===== src/rtl/fetch_ctrl_if.sv =====
// Fetch-side bundle: decode handshake, redirect inputs and the imem request/response bus.
// The master modport is the fetch sequencer; the slave modport is its environment.
interface fetch_ctrl_if #(
  parameter int unsigned PC_WIDTH = 32
);
  logic                stall_i;
  logic                br_taken_i;
  logic [PC_WIDTH-1:0] br_target_i;
  logic                trap_i;
  logic [PC_WIDTH-1:0] trap_target_i;
  logic                imem_req_o;
  logic [PC_WIDTH-1:0] imem_addr_o;
  logic                imem_gnt_i;
  logic                imem_rvalid_i;
  logic [31:0]         imem_rdata_i;
  logic                if_valid_o;
  logic [PC_WIDTH-1:0] if_pc_o;
  logic [31:0]         if_instr_o;
  logic [PC_WIDTH-1:0] pc_o;

  modport master (
    input  stall_i, br_taken_i, br_target_i, trap_i, trap_target_i,
    input  imem_gnt_i, imem_rvalid_i, imem_rdata_i,
    output imem_req_o, imem_addr_o, if_valid_o, if_pc_o, if_instr_o, pc_o
  );

  modport slave (
    output stall_i, br_taken_i, br_target_i, trap_i, trap_target_i,
    output imem_gnt_i, imem_rvalid_i, imem_rdata_i,
    input  imem_req_o, imem_addr_o, if_valid_o, if_pc_o, if_instr_o, pc_o
  );
endinterface


===== src/rtl/fetch_ctrl.sv =====
// Instruction-fetch sequencer: owns the fetch PC, keeps one imem request in flight,
// applies trap/branch redirects and drops responses that a redirect made stale.
module fetch_ctrl #(
  parameter int unsigned         PC_WIDTH = 32,
  parameter logic [PC_WIDTH-1:0] RESET_PC = '0
) (
  input logic          clk,
  input logic          rst,
  fetch_ctrl_if.master bus
);

  typedef enum logic [1:0] {StRst, StReq, StWait, StDrop} state_e;

  state_e              state_q, state_d;
  logic [PC_WIDTH-1:0] pc_q, pc_d;
  logic [PC_WIDTH-1:0] req_pc_q, req_pc_d;
  logic [PC_WIDTH-1:0] if_pc_q, if_pc_d;
  logic [31:0]         if_instr_q, if_instr_d;
  logic                if_valid_q, if_valid_d;
  logic                req;
  logic                redirect;
  logic [PC_WIDTH-1:0] target;

  // Trap wins over branch; redirect targets are always word aligned.
  always_comb begin
    redirect    = bus.trap_i || bus.br_taken_i;
    target      = bus.trap_i ? bus.trap_target_i : bus.br_target_i;
    target[1:0] = 2'b00;
  end

  always_comb begin
    state_d    = state_q;
    pc_d       = pc_q;
    req_pc_d   = req_pc_q;
    if_pc_d    = if_pc_q;
    if_instr_d = if_instr_q;
    if_valid_d = if_valid_q && bus.stall_i;
    req        = 1'b0;

    unique case (state_q)
      StRst: state_d = StReq;
      StReq: begin
        // Only request when the output slot is empty or being consumed this cycle.
        req = !if_valid_q || !bus.stall_i;
        if (req && bus.imem_gnt_i) begin
          req_pc_d = pc_q;
          pc_d     = pc_q + PC_WIDTH'(4);
          state_d  = redirect ? StDrop : StWait;
        end
      end
      StWait: begin
        if (bus.imem_rvalid_i) begin
          state_d = StReq;
          if (!redirect) begin
            if_pc_d    = req_pc_q;
            if_instr_d = bus.imem_rdata_i;
            if_valid_d = 1'b1;
          end
        end else if (redirect) begin
          state_d = StDrop;
        end
      end
      StDrop: begin
        if (bus.imem_rvalid_i) state_d = StReq;
      end
      default: state_d = StRst;
    endcase

    if (redirect) begin
      pc_d       = target;
      if_valid_d = 1'b0;
    end
  end

  always_ff @(posedge clk or posedge rst) begin
    if (rst) begin
      state_q    <= StRst;
      pc_q       <= RESET_PC;
      req_pc_q   <= '0;
      if_pc_q    <= '0;
      if_instr_q <= '0;
      if_valid_q <= 1'b0;
    end else begin
      state_q    <= state_d;
      pc_q       <= pc_d;
      req_pc_q   <= req_pc_d;
      if_pc_q    <= if_pc_d;
      if_instr_q <= if_instr_d;
      if_valid_q <= if_valid_d;
    end
  end

  assign bus.imem_req_o  = req;
  assign bus.imem_addr_o = pc_q;
  assign bus.pc_o        = pc_q;
  assign bus.if_valid_o  = if_valid_q;
  assign bus.if_pc_o     = if_pc_q;
  assign bus.if_instr_o  = if_instr_q;

endmodule


===== src/flat_wrapper.sv =====
// flat-port wrapper written by rule: the top's interface ports become plain ports
module fetch_ctrl_flat 
#(
  parameter int unsigned         PC_WIDTH = 32,
  parameter logic [PC_WIDTH-1:0] RESET_PC = '0
)
  (clk, rst, bus_stall_i, bus_br_taken_i, bus_br_target_i, bus_trap_i, bus_trap_target_i, bus_imem_gnt_i, bus_imem_rvalid_i, bus_imem_rdata_i, bus_imem_req_o, bus_imem_addr_o, bus_if_valid_o, bus_if_pc_o, bus_if_instr_o, bus_pc_o);
  fetch_ctrl_if #(.PC_WIDTH(PC_WIDTH)) bus_i ();
  input logic clk;
  input logic rst;
  input wire logic [$bits(bus_i.stall_i)-1:0] bus_stall_i;
  input wire logic [$bits(bus_i.br_taken_i)-1:0] bus_br_taken_i;
  input wire logic [$bits(bus_i.br_target_i)-1:0] bus_br_target_i;
  input wire logic [$bits(bus_i.trap_i)-1:0] bus_trap_i;
  input wire logic [$bits(bus_i.trap_target_i)-1:0] bus_trap_target_i;
  input wire logic [$bits(bus_i.imem_gnt_i)-1:0] bus_imem_gnt_i;
  input wire logic [$bits(bus_i.imem_rvalid_i)-1:0] bus_imem_rvalid_i;
  input wire logic [$bits(bus_i.imem_rdata_i)-1:0] bus_imem_rdata_i;
  output wire logic [$bits(bus_i.imem_req_o)-1:0] bus_imem_req_o;
  output wire logic [$bits(bus_i.imem_addr_o)-1:0] bus_imem_addr_o;
  output wire logic [$bits(bus_i.if_valid_o)-1:0] bus_if_valid_o;
  output wire logic [$bits(bus_i.if_pc_o)-1:0] bus_if_pc_o;
  output wire logic [$bits(bus_i.if_instr_o)-1:0] bus_if_instr_o;
  output wire logic [$bits(bus_i.pc_o)-1:0] bus_pc_o;
  assign bus_i.stall_i = bus_stall_i;
  assign bus_i.br_taken_i = bus_br_taken_i;
  assign bus_i.br_target_i = bus_br_target_i;
  assign bus_i.trap_i = bus_trap_i;
  assign bus_i.trap_target_i = bus_trap_target_i;
  assign bus_i.imem_gnt_i = bus_imem_gnt_i;
  assign bus_i.imem_rvalid_i = bus_imem_rvalid_i;
  assign bus_i.imem_rdata_i = bus_imem_rdata_i;
  assign bus_imem_req_o = bus_i.imem_req_o;
  assign bus_imem_addr_o = bus_i.imem_addr_o;
  assign bus_if_valid_o = bus_i.if_valid_o;
  assign bus_if_pc_o = bus_i.if_pc_o;
  assign bus_if_instr_o = bus_i.if_instr_o;
  assign bus_pc_o = bus_i.pc_o;
  fetch_ctrl #(.PC_WIDTH(PC_WIDTH), .RESET_PC(RESET_PC)) u_core (.clk(clk), .rst(rst), .bus(bus_i));
endmodule

===== config.mk =====
export PLATFORM = ihp-sg13g2
export DESIGN_NAME = fetch_ctrl_flat
export DESIGN_NICKNAME = d
export VERILOG_FILES = /design/src/rtl/fetch_ctrl_if.sv /design/src/rtl/fetch_ctrl.sv /design/src/flat_wrapper.sv
export SDC_FILE = /design/constraint.sdc
export NUM_CORES = 1
export LEC_CHECK = 0
export ABC_AREA = 1
export BUFFER_PORTS_ARGS = -buffer_cell sg13g2_buf_2
export CAP_MARGIN = 5
export CORE_ASPECT_RATIO = 1.5
export CORE_MARGIN = 20
export CORE_UTILIZATION = 55
export DETAILED_ROUTE_END_ITERATION = 16
export PLACE_DENSITY = 0.95
export REMOVE_ABC_BUFFERS = 1
export SLEW_MARGIN = 5
export SYNTH_ARGS = -nofsm -noshare
export SYNTH_HDL_FRONTEND = slang
export SYNTH_SLANG_ARGS = --single-unit

===== constraint.sdc =====
create_clock -name clk -period 4.5 [get_ports clk]
set_input_delay 0 -clock clk [delete_from_list [all_inputs] [get_ports clk]]
set_output_delay 0 -clock clk [all_outputs]
set_load 0.02 [all_outputs]

# Word-level counts from Yosys, hierarchy flattened
# Index checks and enable logic that the tools add are counted.
[totals]
reg_bits = 131
latchBits = 0
mem_bits_rw = 0
romBits = 0
output_inout_bits = 130
elab_cells = 41
mem_count = 0
[classes]
add_sub_neg = 1
multipliers = 0
div = 0
order_cmp = 0
n_eq_ne = 6
shifts = 0
n_mux = 14
bitwise = 1
n_reduce_logical = 13
[ops]
columns = ["op", "count"]
rows = [
  ["$mux 32", 4],
  ["$add 32x3->32 const B", 1],
  ["$mux 2", 4],
  ["$pmux 2 s4", 1],
  ["$reduce_and 3->1", 2],
  ["$mux 1", 5],
  ["$eq 2x2->1 const B", 2],
  ["$reduce_and 2->1", 2],
  ["$reduce_bool 2->1", 2],
  ["$ne 3x2->1 const B", 1],
  ["$eq 2x1->1 const B", 1],
  ["$logic_and 1x1->1", 2],
  ["$logic_not 1->1", 2],
  ["$logic_not 2->1", 1],
  ["$logic_or 1x1->1", 2],
  ["$ne 2x1->1 const B", 1],
  ["$ne 2x2->1 const B", 1],
  ["$not 1->1", 1],
]

# Depth between registers and ports, before layout
# Gate-level depths: netlist of the first run.
[logic_depth]
word_depth = 6
mapped_depth = 16
mapped_depth_nobuf = 16

# Worst setup path before layout of the first run
# Ideal clock, no wire load.
[synth_timing]
path_type = "register to register"
startpoint = "register u_core.pc_q[2], in the netlist u_core.bus.imem_addr_o[2]"
endpoint = "register u_core.pc_q[29], in the netlist u_core.bus.imem_addr_o[29]"
setup_ns = 0.121
arrival_ns = 2.003
t_required_ns = 4.379
setup_slack_ns = 2.375
path_stages_with_launch = 15
path_buffers = 0
synth_period_minus_slack_ns = 2.125
path_cell_list = "dfrbpq_1 -> nand2_2 -> nor3_2 -> nand4_1 -> nor3_2 -> nand4_1 -> nor3_2 -> nand4_1 -> nor3_2 -> nand4_1 -> nor3_2 -> nand2_2 -> o21ai_1 -> nand2_2 -> a21oi_2"
[synth_between]
elab_chain_len = 4
[synth_lines]
columns = ["element", "line_no", "source"]
rows = [
  ["start: declaration", "fetch_ctrl.sv:15", "logic [PC_WIDTH-1:0] pc_q, pc_d;"],
  ["start signal: assignment", "fetch_ctrl.sv:85", "pc_q <= pc_d;"],
  ["$add 32x3->32", "fetch_ctrl.sv:47", "pc_d = pc_q + PC_WIDTH'(4);"],
  ["$mux 32", "fetch_ctrl.sv:45", "if (req && bus.imem_gnt_i) begin"],
  ["$mux 32", "fetch_ctrl.sv:40", "unique case (state_q)"],
  ["$mux 32", "fetch_ctrl.sv:69", "if (redirect) begin"],
]
# No other way between the ends. The select of a mux whose other input is x is not followed.
# A chain may end at the register's enable or synchronous reset.

# Worst setup path in the final report of the first run
[layout_timing]
startpoint = "register u_core.pc_q[2], in the netlist u_core.bus.imem_addr_o[2]"
endpoint = "register u_core.pc_q[31], in the netlist u_core.bus.imem_addr_o[31]"
# The elaborated chain is that of the path after synthesis.

==> metrics.md, run 1 <==
| Metric | Value |
|---|---|
| Metal4 wirelength from detailed routing | `about 3.2 mm` |
| Gr ovfl total | `0` |
| Hold Crit Start | `bus_br_target_i[14]` |
| Die height | `211 microns` |
| Total routed wirelength | `31.5 mm` |
| Max Transition Viols Final | `0` |
| Number of nets at the end of the flow | `about 1.1k` |
| # Max-Cap Violations | `0` |
| Library cell with the largest summed area after synthesis | `dfrbpq_1` |
| Largest buffer count on any clock path | `3` |
| CTS tree | `built` |
| Highest Clock Rate | `347 MHz` |
| WHS Endpoint | `u_core.bus.imem_addr_o[14]` |
| Number of antenna-violating nets in the routed design | `0` |
| Fin. Hold Viols | `0` |
| Total I/O pin count | `233` |
| Die area | `between 30,000 and 40,000 sq um` |
| I/O Buffers | `222` |
| Fraction of synthesized cell area taken by the top area cell type | `0.569` |
| HPWL after DPL | `20.0 mm` |
| Category of the critical setup timing path | `reg2reg` |
| Post-route DRC | `0` |
| Core outline area | `18,900 sq um` |
| Run status | `finished with violations` |
| Crit path top cell by count | `nor3_2` |
| Post-synthesis area per instance | `16.6 sq um` |
| Detailed-routed wire length on Metal3 | `11.4 mm` |
| Peak fanout along the critical path | `6` |
| Number of antenna violations at the first check in global routing | `0` |
| Router iterations before antenna repair | `5` |
| Vias after detailed routing | `6,276` |
| Most used cells in the layout excluding fill and tap cells | `buf_2 (222), dfrbpq_1 (125), nand2_1 (98), dlygate4sd3_1 (94), o21ai_1 (87)` |
| Final weighted congestion in routability-driven placement | `0.600` |
| Worst-case vdd ir drop | `a little over 3 mV` |
| Avg WL per Cell | `31.0 microns` |
| Maximum number of pins on one net before global-route repair | `17` |
| Syn Std Cell Area | `10,800 sq um` |
| Via density per instance | `6.18` |
| Setup Skew | `about 0.010 ns` |
| H-tree depth | `5` |
| R2R setup slack | `1.62 ns` |
| Count of instances resized after the clock tree is built | `0` |
| Final cycle utilization of the critical path | `0.640` |
| Slowest library cell on the worst path | `nand4_1` |
| Number of global-route vias before repair | `6,099` |
| Largest cells by area after synthesis | `dfrbpq_1 (57%), mux2_1 (8.6%), o21ai_1 (7.3%)` |
| Wire length the detailed router placed on Metal2 | `16.8 mm` |
| Peak per-stage delay on the critical path | `between 0.3 and 0.4 ns` |
| Crit-path cells | `nand2_2, nor3_2, nand4_1, nor3_2, nand4_1, nor3_2, nand4_1, nor3_2, nand4_1, nor3_2, nand3_1, nand2_1, nand3_1, a21oi_1` |
| Arrival time at the worst endpoint | `3.11 ns` |
| Relative area change from synthesis to final layout | `47.1%` |
| Reg2reg path depth | `14` |
| RSZ-0062 raised after global routing | `no` |
| Commonest non-fill, non-tap cell in the layout | `buf_2` |
| Cell area reported after detailed placement | `~13,000 sq um` |
| Global-route usage over all layers | `0.131` |
| Total negative slack for setup checks | `0 ns` |
| Violated checks | `fanout limit` |
| Clock transition at the registers of the reported paths | `0.03 ns` |
| Distinct cells, synth | `22` |
| Clock Latency Late Sink | `0.37 ns` |
| Slew @ Worst Pin | `~0.48 ns` |
| Post-synthesis instance total | `around 650` |
| Count of warnings emitted by yosys | `1` |
| Sequential element share of the synthesized area | `0.569` |
| Hold Crit Class | `in2reg` |
| Source of the worst register-to-register timing path | `u_core.bus.imem_addr_o[2]` |
| DR iter-0 viols | `522` |
| Global-route wire length before repair | `47.4 mm` |
| Sink count of the clock tree | `roughly 130` |
| Number of max-fanout violations in the final report | `1` |
| Tap cells | `0` |
| LEAKAGE | `372 nW` |
| Hold path depth | `4` |
| #FFs+latches synth | `125` |
| Hold buffer count at cts | `94` |
| Fraction of final layout cells sized beyond drive strength 1 | `0.282` |
| Worst slew margin relative to its limit | `0.809` |
| Total power per unit cell area | `247 nW/um^2` |
| Fin crit period | `roughly 2.9 ns` |
| Post-CTS repair timing setup buffer count | `0` |
| CTS buffer count | `49` |
| Effective utilization at floorplan | `0.569` |
| DIE WIDTH | `154 microns` |
| Post-route standard cell area excluding fillers | `15,800 sq um` |
| Sort of element at the start of the critical path | `register` |
| CTS Root Cell | `buf_8` |
| Highest layer used for signal routing | `Metal5` |
| Finish-stage setup viols | `0` |
| Reg2Reg Capture Point | `u_core.bus.imem_addr_o[31]` |
| CP Capture Type | `register` |
| Crit path buffers/inverters | `0` |
| Diodes inserted | `0` |
| Cell family with the largest share of critical-path delay | `simple AND/OR/NAND/NOR gates` |
| Worst EP required | `4.73 ns` |
| Number of core rows | `44` |
## Yosys cell counts
cell type and number:
a21oi_1 28, a21oi_2 1, a221oi_1 1, a22oi_1 21, buf_1 69, dfrbpq_1 125
inv_1 80, inv_2 1, inv_4 1, mux2_1 51, nand2_1 98, nand2_2 5
nand2b_1 2, nand3_1 21, nand4_1 6, nor2_1 36, nor2_2 3, nor2b_1 3
nor3_1 2, nor3_2 5, o21ai_1 87, tielo 1
## per-layer routing
layer,track usage,vias to the layer above
Metal1,-,2932
Metal2,0.367,2898
Metal3,0.162,439
Metal4,0.0201,7
Metal5,0,-
## sequential cells by signal, indices dropped and copies added (netlist names)
register / cells
u_core.bus.if_instr_o: 32
u_core.bus.if_pc_o: 30
u_core.bus.if_valid_o: 1
u_core.bus.imem_addr_o: 30
u_core.req_pc_q: 30
u_core.state_q: 2
## power by group
part           internal, mW  switching, mW
clock                  1.05          0.423
sequential             1.77         0.0845
combinational         0.248          0.330
total                  3.07          0.838
## through the flow
step	power, mW	setup WS (ns)	hold slack, ns	util	std cells
2_1_floorplan	2.13	0.118	0.0738	-	583
3_3_place_gp	2.33	2.03	0.174	0.676	870
3_5_place_dp	2.35	1.90	0.179	0.676	870
4_1_cts	3.88	1.86	0.0000632	0.838	1016
5_1_grt	4.03	1.44	0.0418	0.838	1016
6_report	3.91	1.62	0.0258	0.838	1016
## area by class of cell
type                            instances  area, sq um
Inverter                               82          454
Fill cell                             568         3070
Multi-Input combinational cell        370         3690
Clock buffer                           49         1500
Clock inverter                          3         16.3
Tie cell                                6         43.5
Timing Repair Buffer                  381         4020
Sequential cell                       125         6120
## worst min-delay path, cell delays in order
cell	delay, ns
buf_2	0.05
mux2_1	0.12
o21ai_1	0.08
a22oi_1	0.07
## how the worst max path moves through the flow
stage / start / end / slack, ns / depth (start not counted)
finish: u_core.bus.imem_addr_o[2] / u_core.bus.imem_addr_o[31] / 1.62 / 14
global route: u_core.bus.imem_addr_o[2] / u_core.bus.imem_addr_o[31] / 1.44 / 14
CTS: u_core.bus.imem_addr_o[2] / u_core.bus.imem_addr_o[29] / 1.86 / 14
detailed placement: u_core.bus.imem_addr_o[2] / u_core.bus.imem_addr_o[29] / 1.90 / 14
global placement: u_core.bus.imem_addr_o[3] / u_core.bus.imem_addr_o[29] / 2.03 / 14
floorplan: bus_trap_i / u_core.bus.if_pc_o[10] / 0.12 / 3
## logic make-up (layout without fill, tap and decap cells)
logic type,Yosys count,count (layout),synth area share
buf+inv,151,515,0.0886
other cells,1,6,0.000674
flops,125,125,0.569
compound gates,138,138,0.121
mux,51,51,0.0859
simple gates,181,181,0.136
(Power assumes the default switching activity.)
==> inputs of run 2 (changes only) <==
--- a/config.mk
+++ b/config.mk
@@ -10,9 +10,9 @@
 export CAP_MARGIN = 5
 export CORE_ASPECT_RATIO = 1.5
 export CORE_MARGIN = 20
-export CORE_UTILIZATION = 55
+export CORE_UTILIZATION = 46
 export DETAILED_ROUTE_END_ITERATION = 16
-export PLACE_DENSITY = 0.95
+export PLACE_DENSITY = 0.87
 export REMOVE_ABC_BUFFERS = 1
 export SLEW_MARGIN = 5
 export SYNTH_ARGS = -nofsm -noshare
==> constraint.sdc (replaced) <==
create_clock -name clk -period 2.4 [get_ports clk]
set_input_delay 0 -clock clk [delete_from_list [all_inputs] [get_ports clk]]
set_output_delay 0 -clock clk [all_outputs]
set_load 0.02 [all_outputs]
==> metrics.md, run 2 (synthesized netlist as in run 1, its figures left out) <==
| Metric | Value |
|---|---|
| Run status | `finished with violations (unchanged)` |
| Violated checks | `fanout limit (unchanged)` |
| RSZ-0062 raised after global routing | `yes (was no)` |
| Capture point of the worst path | `u_core.bus.imem_addr_o[29] (was u_core.bus.imem_addr_o[31])` |
| Fraction of final layout cells sized beyond drive strength 1 | `0.286 (was 0.282)` |
| Worst EP required | `2.64 ns (was 4.73 ns)` |
| Total I/O pin count | `233 (unchanged)` |
| Effective utilization at floorplan | `0.478 (was 0.569)` |
| Comb power frac | `0.146 (was 0.148)` |
| H-tree depth | `5 (unchanged)` |
| Clock transition at the registers of the reported paths | `0.02 ns (was 0.03 ns)` |
| Tap cells | `0 (unchanged)` |
| I/O Buffers | `222 (unchanged)` |
| Switching power share of the total | `0.209 (was 0.214)` |
| Hold WS | `0.00525 ns (was 0.0258 ns)` |
| CTS tree | `built (unchanged)` |
| HPWL after DPL | `20.5 mm (was 20.0 mm)` |
| Number of nets at the end of the flow | `1,127 (was 1,118)` |
| Sort of element at the start of the critical path | `register (unchanged)` |
| Metal4 wirelength from detailed routing | `1.36 mm (was 3.19 mm)` |
| Global-route usage over all layers | `0.103 (was 0.131)` |
| LEAKAGE | `574 nW (was 372 nW)` |
| Post-placement worst setup slack | `0.0324 ns (was 1.90 ns)` |
| Source of the worst register-to-register timing path | `u_core.bus.imem_addr_o[2] (unchanged)` |
| Origin of the worst setup path | `u_core.bus.imem_addr_o[2] (unchanged)` |
| Total routed wirelength | `29.3 mm (was 31.5 mm)` |
| Proportion of power drawn by the clock network | `0.378 (about the same)` |
| Most used cells in the layout excluding fill and tap cells | `buf_2 (225), dfrbpq_1 (122), nand2_1 (98), o21ai_1 (87), dlygate4sd3_1 (85) (was buf_2 (222), dfrbpq_1 (125), nand2_1 (98), dlygate4sd3_1 (94), o21ai_1 (87))` |
| Global-route wire length before repair | `43.3 mm (was 47.4 mm)` |
| Placed Cells | `871 (was 870)` |
| Number of core rows | `48 (was 44)` |
| Detailed-routed wire length on Metal3 | `12.3 mm (was 11.4 mm)` |
| Die area | `37,500 sq um (was 32,600 sq um)` |
| Fin crit period | `2.30 ns (was 2.88 ns)` |
| Relative area change from synthesis to final layout | `47.1% (about the same)` |
| Peak fanout along the critical path | `4 (was 6)` |
| Core outline area | `22,600 sq um (was 18,900 sq um)` |
| Sequential group share of total power | `0.477 (was 0.474)` |
| Reg2Reg Capture Point | `u_core.bus.imem_addr_o[29] (was u_core.bus.imem_addr_o[31])` |
| Total power per unit cell area | `459 nW/um^2 (was 247 nW/um^2)` |
| Commonest non-fill, non-tap cell in the layout | `buf_2 (unchanged)` |
| Utilization of the core after routing | `0.702 (was 0.838)` |
| Avg WL per Cell | `28.6 microns (was 31.0 microns)` |
| Hold path depth | `5 (was 4)` |
| Largest buffer count on any clock path | `3 (unchanged)` |
| Finish-stage setup viols | `0 (unchanged)` |
| DIE WIDTH | `165 microns (was 154 microns)` |
| Worst-case vdd ir drop | `10.1 mV (was 3.06 mV)` |
| Gr ovfl total | `0 (unchanged)` |
| Reg2reg path depth | `16 (was 14)` |
| Fin. Hold Viols | `0 (unchanged)` |
| Number of flip-flops in the largest register | `32 (unchanged)` |
| Maximum number of pins on one net before global-route repair | `17 (unchanged)` |
| Highest Clock Rate | `435 MHz (was 347 MHz)` |
| Number of antenna violations at the first check in global routing | `0 (unchanged)` |
| Number of max-fanout violations in the final report | `1 (unchanged)` |
| # Max-Cap Violations | `0 (unchanged)` |
| Clock Latency Late Sink | `0.36 ns (was 0.37 ns)` |
| Die height | `227 microns (was 211 microns)` |
| Number of antenna-violating nets in the routed design | `0 (unchanged)` |
| Psw | `1.52 mW (was 838 uW)` |
| Max Transition Viols Final | `0 (unchanged)` |
| CTS buffer count | `49 (unchanged)` |
| CTS Root Cell | `buf_8 (unchanged)` |
| Power Internal | `5.75 mW (was 3.07 mW)` |
| Setup Skew | `0.00666 ns (was 0.0103 ns)` |
| Most utilized layer in the global route result | `Metal2 (unchanged)` |
| Sink count of the clock tree | `125 (unchanged)` |
| Category of the critical setup timing path | `reg2reg (unchanged)` |
| Router iterations before antenna repair | `5 (unchanged)` |
| DR iter-0 viols | `431 (was 522)` |
| Diodes inserted | `0 (unchanged)` |
| Via density per instance | `5.72 (was 6.18)` |
| Arrival time at the worst endpoint | `2.53 ns (was 3.11 ns)` |
| Slew @ Worst Pin | `0.707 ns (was 0.479 ns)` |
| Global-route Metal2 utilization | `0.270 (was 0.367)` |
| Minimum setup slack in the final design | `0.101 ns (was 1.62 ns)` |
| Worst slew margin relative to its limit | `0.718 (was 0.809)` |
| Total power after layout | `7.27 mW (was 3.91 mW)` |
| Metal4 capacity usage during global routing | `0.00369 (was 0.0201)` |
| Hold Crit Class | `in2reg (unchanged)` |
| Vias after detailed routing | `5,859 (was 6,276)` |
| Post-route DRC | `0 (unchanged)` |
| Final cycle utilization of the critical path | `0.958 (was 0.640)` |
| Wire length the detailed router placed on Metal2 | `15.7 mm (was 16.8 mm)` |
| Metal3 capacity usage during global routing | `0.150 (was 0.162)` |
| Fin cells | `1,025 (was 1,016)` |
| Final weighted congestion in routability-driven placement | `0.579 (was 0.600)` |
| R2R setup slack | `0.10 ns (was 1.62 ns)` |
| Number of global-route vias before repair | `5,791 (was 6,099)` |
| CP Capture Type | `register (unchanged)` |
run 2: cell count changes in the layout (fill, tap and decap cells not counted):
cell,change
buf_1,+15
buf_2,+3
dfrbpq_1,-3
dfrbpq_2,+3
dlygate4sd3_1,-9
run 2: area by class of cell:
class,count,area [sq um]
clock buffer,49,1500
tie,6,43.5
clock inverter,3,16.3
fill,962,6710
sequential,125,6130
inverter,82,454
timing repair buffer,390,4010
multi-input combinational,370,3690
run 2: how the worst min path moves through the flow:
stage | start | end | slack, ns
after global routing | bus_br_target_i[24] | u_core.bus.imem_addr_o[24] | 0.002
final | bus_br_target_i[11] | u_core.bus.imem_addr_o[11] | 0.005
after detailed placement | bus_imem_rvalid_i | u_core.state_q[1] | 0.17
after floorplan | bus_imem_rvalid_i | u_core.state_q[1] | 0.07
after CTS | bus_br_target_i[11] | u_core.bus.imem_addr_o[11] | 0.002
after global placement | bus_imem_rvalid_i | u_core.state_q[1] | 0.17
run 2: power groups by stage:
stage	Clock (mW)	Sequential (mW)	Combinational, mW
floorplan	0	3.62	0.364
global placement	0	3.47	0.914
detailed placement	0	3.48	0.931
CTS	2.76	3.46	1.04
global route	2.87	3.50	1.15
finish	2.75	3.47	1.06
run 2: worst max-delay path, cell delays in order, from the launching register on:
cell and delay (ns):
dfrbpq_2 0.20, nand2_2 0.08, nor3_2 0.12, nand4_1 0.12, buf_2 0.12, nor3_2 0.09, nand4_1 0.19, nor3_2 0.14
nand4_1 0.19, nor3_2 0.15, nand4_1 0.16, buf_1 0.11, nor3_2 0.14, nand2_2 0.11, o21ai_1 0.12, nand2_2 0.07
a21oi_2 0.06
run 2: metal layers:
metal   vias up  share of wire
Metal1     2956              -
Metal2     2691           0.53
Metal3      212           0.42
Metal4        0          0.046
Metal5        -              0
run 2: per-stage QoR:
stage          cell area (sq um)  setup TNS [ns]
6_report                   15800               0
5_1_grt                    15800          -0.356
4_1_cts                    15700               0
3_5_place_dp               12800               0
3_3_place_gp               12800               0
2_1_floorplan              10300         -136.37
run 2: timing repair:
item | CTS | global route
setup buffers | 2 | 15
hold endpoints to repair | 61 | 0
hold buffers | 85 | 0
resized for setup | 0 | 4
pin swaps | 0 | 8
setup endpoints to repair | 1 | 7
==> inputs of run 3 (changes only) <==
--- a/config.mk
+++ b/config.mk
@@ -10,9 +10,9 @@
 export CAP_MARGIN = 5
 export CORE_ASPECT_RATIO = 1.5
 export CORE_MARGIN = 20
-export CORE_UTILIZATION = 46
+export CORE_UTILIZATION = 55
 export DETAILED_ROUTE_END_ITERATION = 16
-export PLACE_DENSITY = 0.87
+export PLACE_DENSITY = 0.95
 export REMOVE_ABC_BUFFERS = 1
 export SLEW_MARGIN = 5
 export SYNTH_ARGS = -nofsm -noshare
==> constraint.sdc (replaced) <==
create_clock -name clk -period 3 [get_ports clk]
set_input_delay 0 -clock clk [delete_from_list [all_inputs] [get_ports clk]]
set_output_delay 0 -clock clk [all_outputs]
set_load 0.02 [all_outputs]
==> metrics.md, run 3 (synthesized netlist as in run 1, its figures left out) <==
| Metric | Value |
|---|---|
| HPWL after DPL | `20.0 mm (was 20.5 mm)` |
| Hold WS | `0.00868 ns (was 0.00525 ns)` |
| Global-route usage over all layers | `0.135 (was 0.103)` |
| Number of antenna-violating nets in the routed design | `0 (unchanged)` |
| CP Capture Type | `register (unchanged)` |
| Fraction of final layout cells sized beyond drive strength 1 | `0.286 (about the same)` |
| Avg WL per Cell | `33.1 microns (was 28.6 microns)` |
| Finish-stage setup viols | `0 (unchanged)` |
| LEAKAGE | `376 nW (was 574 nW)` |
| Max Transition Viols Final | `0 (unchanged)` |
| H-tree depth | `5 (unchanged)` |
| CTS tree | `built (unchanged)` |
| Core outline area | `18,900 sq um (was 22,600 sq um)` |
| Total negative slack for setup checks | `0 ns (unchanged)` |
| Commonest non-fill, non-tap cell in the layout | `buf_2 (unchanged)` |
| Filler cell count in the final layout | `562 (was 962)` |
| Worst slew margin relative to its limit | `0.815 (was 0.718)` |
| Sort of element at the start of the critical path | `register (unchanged)` |
| # Max-Cap Violations | `0 (unchanged)` |
| DIE WIDTH | `154 microns (was 165 microns)` |
| Post-placement worst setup slack | `0.525 ns (was 0.0324 ns)` |
| Highest layer used for signal routing | `Metal5 (was Metal4)` |
| Clock transition at the registers of the reported paths | `0.03 ns (was 0.02 ns)` |
| Origin of the worst setup path | `u_core.bus.imem_addr_o[2] (unchanged)` |
| Count of instances resized after the clock tree is built | `0 (unchanged)` |
| Minimum setup slack in the final design | `0.327 ns (was 0.101 ns)` |
| Arrival time at the worst endpoint | `2.91 ns (was 2.53 ns)` |
| Number of core rows | `44 (was 48)` |
| Worst-case vdd ir drop | `6.55 mV (was 10.1 mV)` |
| Fin crit period | `2.67 ns (was 2.30 ns)` |
| Final weighted congestion in routability-driven placement | `0.601 (was 0.579)` |
| Reg2reg path depth | `18 (was 16)` |
| Total I/O pin count | `233 (unchanged)` |
| Number of nets at the end of the flow | `1,112 (was 1,127)` |
| CTS Root Cell | `buf_8 (unchanged)` |
| Total power per unit cell area | `374 nW/um^2 (was 459 nW/um^2)` |
| Number of max-fanout violations in the final report | `1 (unchanged)` |
| Worst EP required | `3.23 ns (was 2.64 ns)` |
| Metal4 wirelength from detailed routing | `3.69 mm (was 1.36 mm)` |
| R2R setup slack | `0.33 ns (was 0.10 ns)` |
| Run status | `finished with violations (unchanged)` |
| Gr ovfl total | `0 (unchanged)` |
| Post-route DRC | `0 (unchanged)` |
| Total routed wirelength | `33.4 mm (was 29.3 mm)` |
| Final cycle utilization of the critical path | `0.891 (was 0.958)` |
| Diodes inserted | `0 (unchanged)` |
| RSZ-0062 raised after global routing | `no (was yes)` |
| Clock Latency Late Sink | `0.37 ns (was 0.36 ns)` |
| Source of the worst register-to-register timing path | `u_core.bus.imem_addr_o[2] (unchanged)` |
| Number of antenna violations at the first check in global routing | `0 (unchanged)` |
| Reg2Reg Capture Point | `u_core.bus.imem_addr_o[28] (was u_core.bus.imem_addr_o[29])` |
| Setup Skew | `0.0147 ns (was 0.00666 ns)` |
| Number of flip-flops in the largest register | `32 (unchanged)` |
| Violated checks | `fanout limit (unchanged)` |
| Number of global-route vias before repair | `6,128 (was 5,791)` |
| Capture point of the worst path | `u_core.bus.imem_addr_o[28] (was u_core.bus.imem_addr_o[29])` |
| Hold Crit Class | `in2async (was in2reg)` |
| Fin. Hold Viols | `0 (unchanged)` |
| Tap cells | `0 (unchanged)` |
| Global-route wire length before repair | `48.9 mm (was 43.3 mm)` |
| Via density per instance | `6.31 (was 5.72)` |
| Router iterations before antenna repair | `4 (was 5)` |
| Die area | `32,600 sq um (was 37,500 sq um)` |
| Total power after layout | `5.89 mW (was 7.27 mW)` |
| Most used cells in the layout excluding fill and tap cells | `buf_2 (223), dfrbpq_1 (125), nand2_1 (98), o21ai_1 (87), dlygate4sd3_1 (87) (was buf_2 (225), dfrbpq_1 (122), nand2_1 (98), o21ai_1 (87), dlygate4sd3_1 (85))` |
| CTS buffer count | `49 (unchanged)` |
| Wire length the detailed router placed on Metal2 | `17.7 mm (was 15.7 mm)` |
| Relative area change from synthesis to final layout | `46.2% (was 47.1%)` |
| Detailed-routed wire length on Metal3 | `11.9 mm (was 12.3 mm)` |
| DR iter-0 viols | `662 (was 431)` |
| Die height | `211 microns (was 227 microns)` |
| Vias after detailed routing | `6,378 (was 5,859)` |
| Peak fanout along the critical path | `6 (was 4)` |
| Highest Clock Rate | `374 MHz (was 435 MHz)` |
| Slew @ Worst Pin | `0.465 ns (was 0.707 ns)` |
| Largest buffer count on any clock path | `3 (unchanged)` |
| Maximum number of pins on one net before global-route repair | `17 (unchanged)` |
| I/O Buffers | `222 (unchanged)` |
| Sink count of the clock tree | `125 (unchanged)` |
| Utilization of the core after routing | `0.832 (was 0.702)` |
| Category of the critical setup timing path | `reg2reg (unchanged)` |
| Effective utilization at floorplan | `0.569 (was 0.478)` |
run 3: worst min path at each step:
stage | start | end | slack [ns] | depth (start not counted)
floorplan | bus_imem_rvalid_i | u_core.state_q[1] | 0.07 | 1
global placement | bus_imem_rvalid_i | u_core.state_q[1] | 0.17 | 2
detailed placement | bus_imem_rvalid_i | u_core.state_q[1] | 0.18 | 2
CTS | bus_br_target_i[15] | u_core.bus.imem_addr_o[15] | 0.003 | 4
global route | bus_br_target_i[15] | u_core.bus.imem_addr_o[15] | 0.01 | 4
finish | rst | u_core.bus.if_instr_o[16] | 0.009 | 2
run 3: final cells by class:
class                   instances  area, sq um  area share
flip-flops and latches        125         6120       0.389
repair buffers                375         3920       0.249
multi-input cells             370         3690       0.234
clock buffers                  49         1500      0.0955
inverters                      82          454      0.0288
tie cells                       6         43.5     0.00276
clock inverters                 3         16.3     0.00104
run 3: stage by stage:
step                instances  instance area, sq um
floorplan                 583                 10300
global placement          867                 12800
detailed placement        867                 12800
CTS                      1006                 15700
global route             1010                 15800
finish                   1010                 15800
run 3: timing repair:
action | in CTS | in global routing
hold buffers | 87 | 0
setup endpoints to repair | 0 | 6
setup buffers | 0 | 4
endpoints found under the hold margin | 62 | 0
run 3: where the power goes:
group | internal (mW) | switching, mW | total, mW
clock network | 1.58 | 0.645 | 2.23
logic | 0.366 | 0.515 | 0.881
registers | 2.65 | 0.129 | 2.78
total | 4.60 | 1.29 | 5.89
run 3: critical path, stage by stage (launching register included):
cell	delay, ns
dfrbpq_1	0.28
nand2_2	0.13
nor3_2	0.14
nand4_1	0.25
nor3_2	0.17
nand4_1	0.29
nor3_2	0.14
nand4_1	0.17
nor3_2	0.15
nand4_1	0.13
buf_4	0.12
buf_1	0.07
nor2_2	0.07
nand2_2	0.09
nor2_2	0.09
nand2_2	0.07
nand2b_1	0.05
nand2_1	0.06
a21oi_1	0.06
run 3: per-layer routing:
layer / global-route usage / vias to the layer above
Metal1: - / 2919
Metal3: 0.165 / 493
Metal5: 0 / -
Metal4: 0.0210 / 14
Metal2: 0.385 / 2952
